File: config.mk
export PLATFORM = asap7
export DESIGN_NAME = td4_run_ctrl_flat
export DESIGN_NICKNAME = d
export VERILOG_FILES = /design/src/rtl/td4_pkg.sv /design/src/rtl/td4_run_ctrl_if.sv /design/src/rtl/td4_prog_ram.sv /design/src/rtl/td4_run_ctrl.sv /design/src/flat_wrapper.sv
export SDC_FILE = /design/constraint.sdc
export NUM_CORES = 1
export LEC_CHECK = 0
export BUFFER_PORTS_ARGS = -buffer_cell BUFx2_ASAP7_75t_R
export CELL_PAD_IN_SITES_DETAIL_PLACEMENT = 2
export CELL_PAD_IN_SITES_GLOBAL_PLACEMENT = 2
export CORE_MARGIN = 1
export CORE_UTILIZATION = 45
export CORNER = TC
export CTS_CLUSTER_DIAMETER = 15
export DETAILED_ROUTE_END_ITERATION = 6
export GPL_TIMING_DRIVEN = 1
export PLACE_DENSITY = 0.84
export SYNTH_ARGS = -nofsm -noshare
export SYNTH_HDL_FRONTEND = slang
export SYNTH_SLANG_ARGS = --single-unit
export TNS_END_PERCENT = 1
File: constraint.sdc
# times in ps, capacitances in fF
create_clock -name clk -period 555 [get_ports clk]
set_input_delay 27.75 -clock clk [delete_from_list [all_inputs] [get_ports clk]]
set_output_delay 27.75 -clock clk [all_outputs]
set_load 1 [all_outputs]
File: src/rtl/td4_pkg.sv
// Shared types for the TD4 run controller: FSM states, host command codes and halt causes.
// The cmd_legal helper gives the single table of which command is accepted in which state.
package td4_pkg;

    typedef enum logic [2:0] {
        ST_IDLE = 3'd0,
        ST_LOAD = 3'd1,
        ST_RUN  = 3'd2,
        ST_STEP = 3'd3,
        ST_HALT = 3'd4
    } state_t;

    typedef enum logic [1:0] {
        CMD_LOAD = 2'd0,
        CMD_RUN  = 2'd1,
        CMD_STEP = 2'd2,
        CMD_HALT = 2'd3
    } cmd_t;

    typedef enum logic [1:0] {
        HC_NONE = 2'd0,
        HC_CMD  = 2'd1,
        HC_STEP = 2'd2,
        HC_BP   = 2'd3
    } halt_cause_t;

    // Anything not listed here is flagged on cmd_err and leaves the state untouched.
    function automatic logic cmd_legal(state_t s, cmd_t c);
        case (s)
            ST_IDLE: return (c == CMD_LOAD) || (c == CMD_RUN);
            ST_LOAD: return c == CMD_HALT;
            ST_RUN:  return c == CMD_HALT;
            ST_STEP: return c == CMD_HALT;
            ST_HALT: return c != CMD_HALT;
            default: return 1'b0;
        endcase
    endfunction

endpackage

File: src/rtl/td4_run_ctrl_if.sv
// Host/debug side of the run controller: command channel, program-load channel and breakpoint setup.
// The host drives through master; the controller receives through slave.
interface td4_run_ctrl_if #(
    parameter int AW     = 4,
    parameter int DW     = 8,
    parameter int STEP_W = 8
);
    logic              cmd_valid;
    logic [1:0]        cmd;
    logic [STEP_W-1:0] cmd_arg;
    logic              ld_valid;
    logic              ld_ready;
    logic [AW-1:0]     ld_addr;
    logic [DW-1:0]     ld_data;
    logic              ld_last;
    logic              bp_en;
    logic [AW-1:0]     bp_addr;

    modport master (
        output cmd_valid, cmd, cmd_arg, ld_valid, ld_addr, ld_data, ld_last, bp_en, bp_addr,
        input  ld_ready
    );

    modport slave (
        input  cmd_valid, cmd, cmd_arg, ld_valid, ld_addr, ld_data, ld_last, bp_en, bp_addr,
        output ld_ready
    );
endinterface

File: src/rtl/td4_prog_ram.sv
// Program store for the TD4 core: register array with one synchronous write port and an async read port.
// The reset clears every word, so a core reset-and-run without a reload fetches zeros.
module td4_prog_ram #(
    parameter int AW = 4,
    parameter int DW = 8
) (
    input  logic          clk,
    input  logic          rstn,
    input  logic          we,
    input  logic [AW-1:0] waddr,
    input  logic [DW-1:0] wdata,
    input  logic [AW-1:0] raddr,
    output logic [DW-1:0] rdata
);
    logic [DW-1:0] mem [2**AW];

    always_ff @(posedge clk or negedge rstn) begin
        if (!rstn) begin
            for (int i = 0; i < 2**AW; i++) mem[i] <= '0;
        end else if (we) begin
            mem[waddr] <= wdata;
        end
    end

    assign rdata = mem[raddr];
endmodule

File: src/rtl/td4_run_ctrl.sv
// Program-load and execution controller for the TD4 core: owns the program store and sequences
// the core through cpu_rstn / cpu_ce for load, free-run, N-step, halt and PC breakpoint.
module td4_run_ctrl
    import td4_pkg::*;
#(
    parameter int AW     = 4,
    parameter int DW     = 8,
    parameter int STEP_W = 8,
    parameter int CYC_W  = 16
) (
    input  logic             clk,
    input  logic             rstn,
    td4_run_ctrl_if.slave    host,
    input  logic [AW-1:0]    cpu_address,
    output logic [DW-1:0]    cpu_instr,
    output logic             cpu_rstn,
    output logic             cpu_ce,
    output logic [2:0]       state,
    output logic [1:0]       halt_cause,
    output logic             cmd_err,
    output logic [CYC_W-1:0] cyc_cnt
);
    state_t            state_q, state_next;
    halt_cause_t       halt_cause_q, cause_next;
    logic [STEP_W-1:0] step_cnt_q, step_next;
    logic              skip_bp_q;
    logic              legal, cmd_ok, err_next, bp_hit, ram_we;
    logic [DW-1:0]     ram_rdata;

    td4_prog_ram #(.AW(AW), .DW(DW)) u_ram (
        .clk   (clk),
        .rstn  (rstn),
        .we    (ram_we),
        .waddr (host.ld_addr),
        .wdata (host.ld_data),
        .raddr (cpu_address),
        .rdata (ram_rdata)
    );

    // A legal command always takes priority over a breakpoint hit or step completion.
    always_comb begin
        state_next = state_q;
        cause_next = halt_cause_q;
        step_next  = step_cnt_q;
        cpu_ce     = 1'b0;
        ram_we     = 1'b0;
        legal      = cmd_legal(state_q, cmd_t'(host.cmd));
        cmd_ok     = host.cmd_valid && legal;
        err_next   = host.cmd_valid && !legal;
        bp_hit     = host.bp_en && (cpu_address == host.bp_addr) && !skip_bp_q;

        case (state_q)
            ST_IDLE: begin
                if (cmd_ok) state_next = (cmd_t'(host.cmd) == CMD_RUN) ? ST_RUN : ST_LOAD;
            end
            ST_LOAD: begin
                ram_we = host.ld_valid;
                if (cmd_ok || (host.ld_valid && host.ld_last)) state_next = ST_IDLE;
            end
            ST_RUN: begin
                cpu_ce = !bp_hit;
                if (cmd_ok) begin
                    state_next = ST_HALT;
                    cause_next = HC_CMD;
                end else if (bp_hit) begin
                    state_next = ST_HALT;
                    cause_next = HC_BP;
                end
            end
            ST_STEP: begin
                cpu_ce = (step_cnt_q != '0);
                if (step_cnt_q != '0) step_next = step_cnt_q - 1'b1;
                if (cmd_ok) begin
                    state_next = ST_HALT;
                    cause_next = HC_CMD;
                end else if (step_cnt_q == '0) begin
                    state_next = ST_HALT;
                    cause_next = HC_STEP;
                end
            end
            ST_HALT: begin
                if (cmd_ok) begin
                    cause_next = HC_NONE;
                    case (cmd_t'(host.cmd))
                        CMD_RUN:  state_next = ST_RUN;
                        CMD_LOAD: state_next = ST_LOAD;
                        CMD_STEP: begin
                            state_next = ST_STEP;
                            step_next  = host.cmd_arg;
                        end
                        default:  state_next = ST_HALT;
                    endcase
                end
            end
            default: state_next = ST_IDLE;
        endcase
    end

    // skip_bp lets a resume from HALT execute the instruction sitting on the breakpoint.
    always_ff @(posedge clk or negedge rstn) begin
        if (!rstn) begin
            state_q      <= ST_IDLE;
            halt_cause_q <= HC_NONE;
            step_cnt_q   <= '0;
            skip_bp_q    <= 1'b0;
            cpu_rstn     <= 1'b0;
            cmd_err      <= 1'b0;
            cyc_cnt      <= '0;
        end else begin
            state_q      <= state_next;
            halt_cause_q <= cause_next;
            step_cnt_q   <= step_next;
            skip_bp_q    <= (state_q == ST_HALT) && (state_next == ST_RUN);
            cpu_rstn     <= (state_next == ST_RUN) || (state_next == ST_STEP) || (state_next == ST_HALT);
            cmd_err      <= err_next;
            if ((state_q == ST_IDLE) && (state_next == ST_RUN)) begin
                cyc_cnt <= '0;
            end else if (cpu_ce && (cyc_cnt != '1)) begin
                cyc_cnt <= cyc_cnt + 1'b1;
            end
        end
    end

    assign host.ld_ready = (state_q == ST_LOAD);
    assign cpu_instr     = (state_q == ST_LOAD) ? '0 : ram_rdata;
    assign state         = state_q;
    assign halt_cause    = halt_cause_q;
endmodule
File: src/flat_wrapper.sv
// flat-port wrapper written by rule: the top's interface ports become plain ports
module td4_run_ctrl_flat import td4_pkg::*;
#(
    parameter int AW     = 4,
    parameter int DW     = 8,
    parameter int STEP_W = 8,
    parameter int CYC_W  = 16
)
  (clk, rstn, cpu_address, cpu_instr, cpu_rstn, cpu_ce, state, halt_cause, cmd_err, cyc_cnt, host_cmd_valid, host_cmd, host_cmd_arg, host_ld_valid, host_ld_addr, host_ld_data, host_ld_last, host_bp_en, host_bp_addr, host_ld_ready);
  td4_run_ctrl_if #(.AW(AW), .DW(DW), .STEP_W(STEP_W)) host_i ();
  input  logic clk;
  input  logic rstn;
  input  logic [AW-1:0] cpu_address;
  output logic [DW-1:0] cpu_instr;
  output logic cpu_rstn;
  output logic cpu_ce;
  output logic [2:0] state;
  output logic [1:0] halt_cause;
  output logic cmd_err;
  output logic [CYC_W-1:0] cyc_cnt;
  input wire logic [$bits(host_i.cmd_valid)-1:0] host_cmd_valid;
  input wire logic [$bits(host_i.cmd)-1:0] host_cmd;
  input wire logic [$bits(host_i.cmd_arg)-1:0] host_cmd_arg;
  input wire logic [$bits(host_i.ld_valid)-1:0] host_ld_valid;
  input wire logic [$bits(host_i.ld_addr)-1:0] host_ld_addr;
  input wire logic [$bits(host_i.ld_data)-1:0] host_ld_data;
  input wire logic [$bits(host_i.ld_last)-1:0] host_ld_last;
  input wire logic [$bits(host_i.bp_en)-1:0] host_bp_en;
  input wire logic [$bits(host_i.bp_addr)-1:0] host_bp_addr;
  output wire logic [$bits(host_i.ld_ready)-1:0] host_ld_ready;
  assign host_i.cmd_valid = host_cmd_valid;
  assign host_i.cmd = host_cmd;
  assign host_i.cmd_arg = host_cmd_arg;
  assign host_i.ld_valid = host_ld_valid;
  assign host_i.ld_addr = host_ld_addr;
  assign host_i.ld_data = host_ld_data;
  assign host_i.ld_last = host_ld_last;
  assign host_i.bp_en = host_bp_en;
  assign host_i.bp_addr = host_bp_addr;
  assign host_ld_ready = host_i.ld_ready;
  td4_run_ctrl #(.AW(AW), .DW(DW), .STEP_W(STEP_W), .CYC_W(CYC_W)) u_core (.clk(clk), .rstn(rstn), .host(host_i), .cpu_address(cpu_address), .cpu_instr(cpu_instr), .cpu_rstn(cpu_rstn), .cpu_ce(cpu_ce), .state(state), .halt_cause(halt_cause), .cmd_err(cmd_err), .cyc_cnt(cyc_cnt));
endmodule
==> results of run 1 <==
power groups by stage:
stage          Clock, mW  Combinational (mW)  Sequential, mW
2_1_floorplan          0               0.456           0.637
3_3_place_gp           0               0.513           0.653
5_1_grt            0.315               0.557           0.660
6_report           0.303               0.528           0.650
3_5_place_dp           0               0.522           0.657
4_1_cts            0.305               0.529           0.650
metrics by stage:
stage / hold slack, ps / power (mW) / worst slack, ps / util
after floorplan: 6.59 / 1.09 / 227 / -
after global placement: 53.0 / 1.17 / 160 / 0.493
after detailed placement: 51.7 / 1.18 / 152 / 0.493
after CTS: 0.431 / 1.48 / 145 / 0.519
after global routing: 1.60 / 1.53 / 120 / 0.520
final: 1.05 / 1.48 / 137 / 0.520
cell families (layout without fill, tap and decap cells):
| group | Yosys count | count (layout) | synth area share |
|---|---|---|---|
| compound gates | 336 | 336 | 0.263 |
| simple gates | 295 | 295 | 0.205 |
| flops | 160 | 160 | 0.473 |
| buf+inv | 113 | 189 | 0.0588 |
| other cells | 1 | 160 | 0.000341 |
final timing paths:
check / startpoint / slack (ps) / endpoint / cells past startpoint
max reg2reg: u_core.state[2]$_DFF_PN0_ / 137 / u_core.u_ram.mem[99]$_DFFE_PN0P_ / 7
max in group asynchronous: rstn / 452 / u_core.u_ram.mem[76]$_DFFE_PN0P_ / 4
min reg2reg: u_core.step_cnt_q[6]$_DFFE_PN0P_ / 68 / u_core.step_cnt_q[6]$_DFFE_PN0P_ / 1
min: rstn / 1 / u_core.u_ram.mem[82]$_DFFE_PN0P_ / 4
min in group clk: host_cmd_arg[7] / 5 / u_core.step_cnt_q[7]$_DFFE_PN0P_ / 4
max: u_core.state[2]$_DFF_PN0_ / 137 / u_core.u_ram.mem[99]$_DFFE_PN0P_ / 7
per-layer routing:
metal | global-route usage | routed length [um]
M5 | 0.0193 | 50
M4 | 0.0222 | 194
M2 | 0.247 | 1230
M6 | 0 | 0
M3 | 0.239 | 1700
M7 | 0 | 0
cell type report:
type	count	area, sq um
clock buffer	22	4.20
clock inverter	10	1.11
fill	1944	135
inverter	54	2.46
multi-input combinational	631	59.9
sequential	160	60.7
tap	124	3.62
tie	160	7.00
timing repair buffer	103	7.67
worst min-delay path: cells and delay by family:
family                 cells  cell delay, ps
buffers and inverters      4             101
cell usage after synthesis, types with 2 or more instances:
master       instances  share of area
AO32x1               8         0.0073
OR4x1                3         0.0024
BUFx4f               5         0.0046
OR5x1                3         0.0027
OA21x2              44          0.035
DFFASRHQNx1        160           0.47
BUFx6f               5         0.0057
OA211x2             27          0.025
AND3x1              31          0.021
INVx2                2        0.00091
AND2x2              74          0.051
NAND2x1             17          0.012
AND4x1               8         0.0064
OR2x2                4         0.0027
BUFx2               35          0.020
AOI22x1              2         0.0023
BUFx3               14         0.0096
AO21x1             197           0.13
OAI22x1              2         0.0023
AO31x2               4         0.0073
NOR2x1             134          0.091
OR3x1               17          0.012
AOI21x1              6         0.0055
INVx1               51          0.017
OAI21x1             40          0.036
sequential cells by signal, summed over array words and instances (netlist names):
| name | count |
|---|---|
| u_core.cpu_rstn | 1 |
| u_core.step_cnt_q | 8 |
| u_core.state | 3 |
| u_core.skip_bp_q | 1 |
| u_core.u_ram.mem | 128 |
| u_core.cyc_cnt | 16 |
| u_core.cmd_err | 1 |
| u_core.halt_cause | 2 |
==> impl_metrics.py, run 1 <==
metrics = {
    "cts": {
        "cts_root_buf": "BUFx4",
        "clk_pin_slew_ps": 17,
        "cts.sinks": 160,
        "cts_max_level": 4,
        "ctsResizeCount": 0,
        "postCtsSetupRepairBufs": 0,
        "cts_tree": "done",
        "cts_hold_buf": 28,
        "clk_path_buf_depth": 2,
        "numCtsBuffers": 17,
        "insertion_delay_ps": 87,
    },
    "yosys": {
        "synth_ff_type": "DFFASRHQNx1",
        "postSynthAreaPerCell_sq_um": 0.142,
        "synth.distinct_cells": 37,
        "ys_async_sr_fraction": 1.00,
        "yosys_warnings": 1,
        "syn_area_sq_um": 128,
        "ys_seq_area_frac": 0.473,
        "syn_inst": 905,
        "ys_ff_latch": 160,
    },
    "route": {
        "viasPerCell": 7.37,
        "wire_per_inst_um": 2.51,
        "routed_wl_um": 3180,
        "first_iter_violations": 202,
        "vias": 9319,
        "dr.pass1.iters": 4,
        "drcViolationCount": 0,
        "antenna_left": 0,
    },
    "power": {
        "seqPwrFrac": 0.439,
        "power_frac_clock": 0.205,
        "p_leak_nw": 99.7,
        "swShare": 0.328,
        "power_density_nw_per_um2": 10100,
        "comb_power_share": 0.357,
        "intPower_mw": 0.996,
        "irDropWorstVdd_uv": 3160,
        "p_sw_mw": 0.485,
    },
    "placed_design": {
        "place_hpwl_um": 2070,
        "portBuffers": 68,
        "gp_congestion": 0.557,
        "placed_cells": 1202,
        "placed_area_sq_um": 139,
    },
    "final_layout": {
        "final_cell_mix": "197 x AO21x1, 160 x DFFASRHQNx1, 160 x TIEHIx1, 134 x NOR2x1, 98 x BUFx2",
        "diodes": 0,
        "area_delta_synth_final_pct": 14.4,
        "stdcell_count": 1264,
        "stdcell_area_sq_um": 147,
        "drive_gt1_frac": 0.261,
        "layout_commonest_cell": "AO21x1",
        "nNetsFinal": 1163,
    },
    "job": {
        "maxCapViolCount": 0,
    },
    "setup_path": {
        "critical_path_arrival_ps": 494,
        "crit_chain": "INVx1 > OR3x1 > INVx5 > AND4x1 > AND3x1 > NOR2x1 > AO21x1",
        "end_kind": "flop",
        "cpPeakStageDelay_ps": 83,
        "cp-start-kind": "flop",
        "critPathMaxFanout": 16,
        "cp_num_buf_inv": 2,
        "slowest_stage": "AND3x1",
        "crit_family": "simple AND/OR/NAND/NOR gates",
        "required_ps": 632,
        "path_class": "flop to flop",
    },
    "timing": {
        "drv_slew": 0,
        "setup_viol": 0,
        "finalHoldViolCount": 0,
        "setup_tns_ps": 0,
        "period_needed_ps": 418,
        "timing.fmax_ghz": 2.39,
        "worst_pin_slew_ps": 276,
        "slew_headroom": 0.139,
        "post-route-period-util": 0.752,
        "finClkSkew_ps": 6.12,
        "rsz0062_at_grt": "no",
    },
    "global_route": {
        "grt_pass1_vias": 8918,
        "grt_util_all_layers": 0.109,
        "grt_max_degree": 114,
        "grt_pass1_wl_um": 4930,
        "overflow": 0,
    },
    "floorplanning": {
        "dieArea_sq_um": 356,
        "dieHeight_um": 18.9,
        "die_width_um": 18.9,
        "fp.coreArea_sq_um": 282,
        "std_cell_rows": 62,
        "start_util": 0.454,
        "io_pins": 69,
    },
    "outcome": {
        "status": "complete, no violations",
    },
    "min_path": {
        "hp-class": "input port to asynchronous set/reset pin",
    },
}
No activity file was read; power rests on OpenSTA's default activity.
==> inputs of run 2 (changes only) <==
CORE_UTILIZATION = 42   (was 45)
PLACE_DENSITY = 0.79   (was 0.84)
clock period = 436 ps   (was 555 ps; I/O delays follow)
==> run 2 against run 1 <==
  * Design area is 0.54% higher
  * First-iteration DRC count up 9.9%
  * Utilization shrank 2.9 points
  * Critical path depth down 1
  * Routed wire length grew 2.9%
  * Total power grew 26%
==> impl_metrics.py, run 2 (synthesized netlist as in run 1, its figures left out) <==
metrics = {
    "setup_path": {
        "path_class": "flop to primary output",
        "critical_path_arrival_ps": 376,
        "required_ps": 414,
        "r2r_cells": 7,
        "cp_num_buf_inv": 2,
        "end_kind": "primary output",
        "cpPeakStageDelay_ps": 76,
        "r2r-start": "u_core.state[1]$_DFF_PN0_",
        "critPathMaxFanout": 8,
        "slowest_stage": "DFFASRHQNx1",
        "cp-start-kind": "flop",
        "rr_endpoint": "u_core.u_ram.mem[0]$_DFFE_PN0P_",
        "reg2reg_slack_ps": 82,
        "crit_chain": "AND4x1 > NAND2x1 > OAI21x1 > AO21x1 > INVx1 > BUFx2",
        "crit_family": "compound AO/OA/AOI/OAI gates",
    },
    "final_layout": {
        "top_register": "u_core.u_ram.mem",
        "n_fill_cell": 2007,
        "area_delta_synth_final_pct": 15.0,
        "nNetsFinal": 1177,
        "largest_reg_flops": 128,
        "stdcell_area_sq_um": 147,
        "drive_gt1_frac": 0.270,
        "reg.largest.list": "u_core.u_ram.mem (128), u_core.cyc_cnt (16), u_core.step_cnt_q (8)",
        "diodes": 0,
        "layout_commonest_cell": "AO21x1",
        "final_cell_mix": "197 x AO21x1, 160 x DFFASRHQNx1, 160 x TIEHIx1, 134 x NOR2x1, 111 x BUFx2",
    },
    "cts": {
        "clk_path_buf_depth": 2,
        "cts_tree": "done",
        "ctsResizeCount": 0,
        "cts_max_level": 4,
        "cts.sinks": 160,
        "insertion_delay_ps": 86,
        "clk_pin_slew_ps": 17,
        "numCtsBuffers": 17,
        "cts_root_buf": "BUFx4",
    },
    "route": {
        "antenna_left": 0,
        "first_iter_violations": 222,
        "wire_per_inst_um": 2.55,
        "viasPerCell": 7.31,
        "dr.pass1.iters": 4,
        "vias": 9360,
        "drcViolationCount": 0,
        "routed_wl_um": 3270,
    },
    "timing": {
        "slew_headroom": 0.456,
        "finalHoldViolCount": 0,
        "finClkSkew_ps": 5.00,
        "setup_tns_ps": 0,
        "setup_viol": 0,
        "period_needed_ps": 398,
        "timing.fmax_ghz": 2.51,
        "worst_pin_slew_ps": 174,
        "drv_slew": 0,
        "post-route-period-util": 0.913,
        "rsz0062_at_grt": "no",
    },
    "power": {
        "power_density_nw_per_um2": 12700,
        "comb_power_share": 0.365,
        "intPower_mw": 1.26,
        "p_sw_mw": 0.612,
        "seqPwrFrac": 0.440,
        "power_frac_clock": 0.195,
        "p_leak_nw": 101,
        "swShare": 0.327,
        "irDropWorstVdd_uv": 3200,
    },
    "floorplanning": {
        "fp.coreArea_sq_um": 300,
        "die_width_um": 19.5,
        "start_util": 0.426,
        "io_pins": 69,
        "dieHeight_um": 19.5,
        "std_cell_rows": 64,
        "dieArea_sq_um": 379,
    },
    "job": {
        "maxCapViolCount": 0,
    },
    "min_path": {
        "min_from": "host_ld_data[6]",
        "hp-class": "input port to flop",
        "holdPathEnd": "u_core.u_ram.mem[118]$_DFFE_PN0P_",
        "worstHoldPathCells": 3,
    },
    "placed_design": {
        "placed_area_sq_um": 140,
        "portBuffers": 68,
        "gp_congestion": 0.552,
        "place_hpwl_um": 2120,
    },
    "global_route": {
        "grt_util_all_layers": 0.105,
        "overflow": 0,
        "gr-usage-m3": 0.232,
        "gr-usage-m2": 0.238,
        "grt_max_degree": 75,
        "use_m4": 0.0167,
        "grt_pass1_wl_um": 4980,
        "busiest_layer": "M2",
        "grt_pass1_vias": 8819,
    },
    "outcome": {
        "status": "complete, no violations",
    },
}
run 2: cell types whose count changed in the layout (fill, tap and decap cells not counted), sizes merged:
| cell | change |
|---|---|
| CKINVDC | -1 |
| INV | -1 |
| BUF | +15 |
run 2: how the worst max path moves through the flow:
stage | startpoint | to | slack [ps] | depth (start not counted)
2_1_floorplan | u_core.cyc_cnt[3]$_DFFE_PN0P_ | u_core.cyc_cnt[0]$_DFFE_PN0P_ | 108 | 7
3_3_place_gp | u_core.cyc_cnt[3]$_DFFE_PN0P_ | u_core.cyc_cnt[14]$_DFFE_PN0P_ | 89 | 6
3_5_place_dp | u_core.cyc_cnt[3]$_DFFE_PN0P_ | u_core.cyc_cnt[14]$_DFFE_PN0P_ | 83 | 6
4_1_cts | u_core.step_cnt_q[0]$_DFFE_PN0P_ | cpu_ce | 31 | 6
5_1_grt | u_core.step_cnt_q[0]$_DFFE_PN0P_ | cpu_ce | 20 | 6
6_report | u_core.step_cnt_q[0]$_DFFE_PN0P_ | cpu_ce | 38 | 6
run 2: layout make-up:
| type | count | area, sq um | share of cell area |
|---|---|---|---|
| repair buffers | 117 | 8.92 | 0.0605 |
| clock inverters | 8 | 0.685 | 0.00465 |
| tie cells | 160 | 7.00 | 0.0475 |
| clock buffers | 23 | 4.04 | 0.0274 |
| flip-flops and latches | 160 | 60.7 | 0.411 |
| inverters | 54 | 2.46 | 0.0167 |
| multi-input cells | 631 | 59.9 | 0.406 |
| well taps | 128 | 3.73 | 0.0253 |
run 2: per-stage QoR:
stage               std cells  hold slack [ps]  power (mW)  setup WS [ps]  utilization
floorplan                1064            0.637        1.39            108            -
global placement         1210             47.5        1.49           88.6        0.465
detailed placement       1210             47.7        1.51           83.4        0.465
CTS                      1280          0.00567        1.88           31.3        0.490
global route             1281           0.0381        1.94           20.0        0.491
finish                   1281             4.11        1.87           38.1        0.491
run 2: routing by layer:
layer / routed length [um] / part of all wire / vias to the layer above
M3: 1750 / 0.53 / 415
M7: 0 / 0 / -
M6: 0 / 0 / 0
M2: 1280 / 0.39 / 5496
M4: 196 / 0.060 / 46
M5: 48 / 0.015 / 0
M1: - / - / 3403
run 2: tightest hold or removal path, cell delays in order:
cell,delay (ps)
BUFx2,15
BUFx2,37
AO21x1,31
run 2: repair_timing:
action	CTS	global route
hold buffers	39	1
endpoints found under the hold margin	214	1
setup buffers	0	0
run 2: power groups by stage:
stage	Combinational [mW]	Sequential (mW)	Clock, mW
finish	0.683	0.824	0.365
global route	0.719	0.835	0.381
CTS	0.685	0.824	0.370
detailed placement	0.672	0.833	0
global placement	0.663	0.831	0
floorplan	0.581	0.811	0
==> inputs of run 3 (changes only) <==
SYNTH_HIERARCHICAL = 1   (was unset)
SYNTH_MINIMUM_KEEP_SIZE = 0   (was unset)
==> run 3 against run 2 <==
  * Clock power increased by 4%
  * Combinational power increased by 4.5%
  * Sequential share of layout area decreased by 1.1 points
  * Largest power group unchanged
  * Via count increased by 1.7%
  * Design area increased by 2.7%
  * First-iteration DRC count increased by 43%
  * Critical endpoint unchanged
  * Clock skew increased by 0.25 ps
  * Final cell count increased by 3.4%
  * Hold slack got worse by 2.5 ps
  * Non-clock buffer count increased by 21
  * Worst setup slack got worse by 15 ps
  * Synthesized cell count increased by 4.4%
==> impl_metrics.py, run 3 <==
metrics = {
    "yosys": {
        "synth.cells.most_frequent": "172 x NAND2x1, 160 x DFFASRHQNx1, 110 x OA21x2",
        "synth.distinct_cells": 37,
        "ys_seq_area_frac": 0.452,
        "ys_async_sr_fraction": 1.00,
        "postSynthAreaPerCell_sq_um": 0.142,
        "synth_top_area_cell": "DFFASRHQNx1",
        "synth.most_common_cell": "NAND2x1",
        "synth_ff_type": "DFFASRHQNx1",
        "syn_area_sq_um": 134,
        "synthTopCellsByArea": "DFFASRHQNx1 45%, NAND2x1 11%, OA21x2 8.4%",
        "synth_top_area_share": 0.452,
        "yosys_warnings": 34,
        "ys_ff_latch": 160,
        "syn_inst": 945,
    },
    "power": {
        "swShare": 0.325,
        "seqPwrFrac": 0.441,
        "power_frac_clock": 0.194,
        "intPower_mw": 1.32,
        "p_sw_mw": 0.634,
        "power_density_nw_per_um2": 12900,
        "irDropWorstVdd_uv": 3430,
        "p_leak_nw": 111,
        "comb_power_share": 0.366,
    },
    "setup_path": {
        "r2r_cells": 6,
        "end_kind": "primary output",
        "rr_endpoint": "u_core/cyc_cnt[5]$_DFFE_PN0P_",
        "r2r-start": "u_core/cyc_cnt[0]$_DFFE_PN0P_",
        "reg2reg_slack_ps": 43,
        "crit_start": "u_core/step_cnt_q[0]$_DFFE_PN0P_",
        "required_ps": 414,
        "path_class": "flop to primary output",
        "critical_path_arrival_ps": 391,
        "crit_path_end": "cpu_ce",
        "critPathMaxFanout": 17,
        "cp-start-kind": "flop",
    },
    "outcome": {
        "status": "complete, no violations",
    },
    "global_route": {
        "grt_util_all_layers": 0.101,
        "grt_max_degree": 74,
        "grt_pass1_wl_um": 4990,
        "grt_pass1_vias": 9232,
        "overflow": 0,
    },
    "timing": {
        "period_needed_ps": 413,
        "finalHoldViolCount": 0,
        "drv_slew": 0,
        "timing.fmax_ghz": 2.42,
        "worst_pin_slew_ps": 164,
        "rsz0062_at_grt": "no",
        "setup_ws_ps": 22.8,
        "setup_viol": 0,
        "slew_headroom": 0.488,
        "post-route-period-util": 0.948,
        "finClkSkew_ps": 5.26,
        "setup_tns_ps": 0,
    },
    "floorplanning": {
        "dieArea_sq_um": 395,
        "start_util": 0.429,
        "std_cell_rows": 65,
        "die_width_um": 19.9,
        "dieHeight_um": 19.9,
        "fp.coreArea_sq_um": 313,
        "io_pins": 69,
    },
    "placed_design": {
        "gp_congestion": 0.541,
        "place_hpwl_um": 2060,
        "portBuffers": 68,
        "place_ws_ps": 51.7,
    },
    "cts": {
        "clk_path_buf_depth": 2,
        "cts_max_level": 4,
        "cts_hold_buf": 45,
        "cts.sinks": 160,
        "postCtsSetupRepairBufs": 0,
        "cts_tree": "done",
        "clk_pin_slew_ps": 16,
        "cts_root_buf": "BUFx4",
        "numCtsBuffers": 17,
        "insertion_delay_ps": 86,
    },
    "final_layout": {
        "diodes": 0,
        "n_fill_cell": 2114,
        "top_register": "u_core/u_ram/mem",
        "final_cell_mix": "172 x NAND2x1, 160 x DFFASRHQNx1, 160 x TIEHIx1, 114 x BUFx2, 110 x OA21x2",
        "area_delta_synth_final_pct": 12.8,
        "nNetsFinal": 1218,
        "layout_commonest_cell": "NAND2x1",
        "reg.largest.list": "u_core/u_ram/mem (128), u_core/cyc_cnt (16), u_core/step_cnt_q (8)",
        "largest_reg_flops": 128,
        "drive_gt1_frac": 0.349,
    },
    "route": {
        "wl_m4_um": 206,
        "drcViolationCount": 0,
        "viasPerCell": 7.19,
        "first_iter_violations": 318,
        "dr.pass1.iters": 4,
        "wire_per_inst_um": 2.42,
        "wl_m3_um": 1670,
        "wl_m2_um": 1290,
        "vias": 9518,
        "routed_wl_um": 3200,
        "antenna_left": 0,
    },
    "min_path": {
        "hp-class": "input port to asynchronous set/reset pin",
    },
    "job": {
        "maxCapViolCount": 0,
    },
}
run 3: cell types whose count changed in the layout (fill, tap and decap cells not counted), sizes merged, moves of 22 or more:
cell,before,now
OA211,27,68
AO21,198,59
OAI21,40,2
BUF,140,162
NAND2,17,172
NOR2,135,36
OA21,44,110
INV,62,117
AND2,74,29
run 3: logic make-up (layout without fill, tap and decap cells):
kind of cell           count (synthesis)  count (layout)  share of synthesized area
AOI/OAI and AO/OA                    284             284                      0.234
and+or+nand+nor                      311             311                      0.208
buffers and inverters                188             279                      0.105
DFF                                  160             160                      0.452
other                                  2             160                   0.000652
run 3: cell type report:
type                       count  area (sq um)  share of cell area
tap                          130          3.79              0.0250
multi-input combinational    595          59.4               0.392
clock buffer                  24          4.24              0.0280
tie                          160          7.00              0.0462
inverter                     110          4.87              0.0322
clock inverter                 7         0.627             0.00414
sequential                   160          60.7               0.401
timing repair buffer         138          10.9              0.0718
run 3: metal layers:
metal,GRT usage,part of all wire,vias up
M4,0.0223,0.064,32
M2,0.232,0.40,5595
M6,0,0,0
M1,-,-,3514
M5,0.0156,0.011,0
M7,0,0,-
M3,0.219,0.52,377
run 3: metrics by stage:
stage               hold WS (ps)  power, mW  instance area, sq um  cells   util
floorplan                  0.637       1.46                   141   1103      -
global placement            45.0       1.56                   143   1248  0.458
detailed placement          45.1       1.57                   143   1248  0.458
CTS                        0.127       1.95                   151   1324  0.484
global route              0.0508       2.02                   151   1324  0.484
finish                      1.63       1.95                   151   1324  0.484
run 3: critical path, stage by stage (launching register included):
cell and delay, ps:
DFFASRHQNx1 78, AND4x1 39, AND2x2 34, AO21x1 22
AO21x1 26, INVx1 62, BUFx2 41
run 3: how the worst min path moves through the flow:
| stage | startpoint | endpoint | slack [ps] | cells past startpoint |
|---|---|---|---|---|
| final | rstn | u_core/u_ram/mem[48]$_DFFE_PN0P_ | 2 | 5 |
| after global routing | host_ld_valid | u_core/state[0]$_DFF_PN0_ | 0.05 | 5 |
| after CTS | host_ld_valid | u_core/state[0]$_DFF_PN0_ | 0.1 | 5 |
| after detailed placement | host_cmd_valid | u_core/cmd_err$_DFF_PN0_ | 45 | 2 |
| after global placement | host_cmd_valid | u_core/cmd_err$_DFF_PN0_ | 45 | 2 |
| after floorplan | rstn | u_core/cmd_err$_DFF_PN0_ | 0.6 | 0 |
run 3: power by group through the flow:
stage / clock network, mW / registers, mW / logic [mW]
floorplan: 0 / 0.849 / 0.608
global placement: 0 / 0.868 / 0.687
detailed placement: 0 / 0.869 / 0.699
CTS: 0.380 / 0.861 / 0.713
global route: 0.393 / 0.873 / 0.752
finish: 0.378 / 0.860 / 0.714
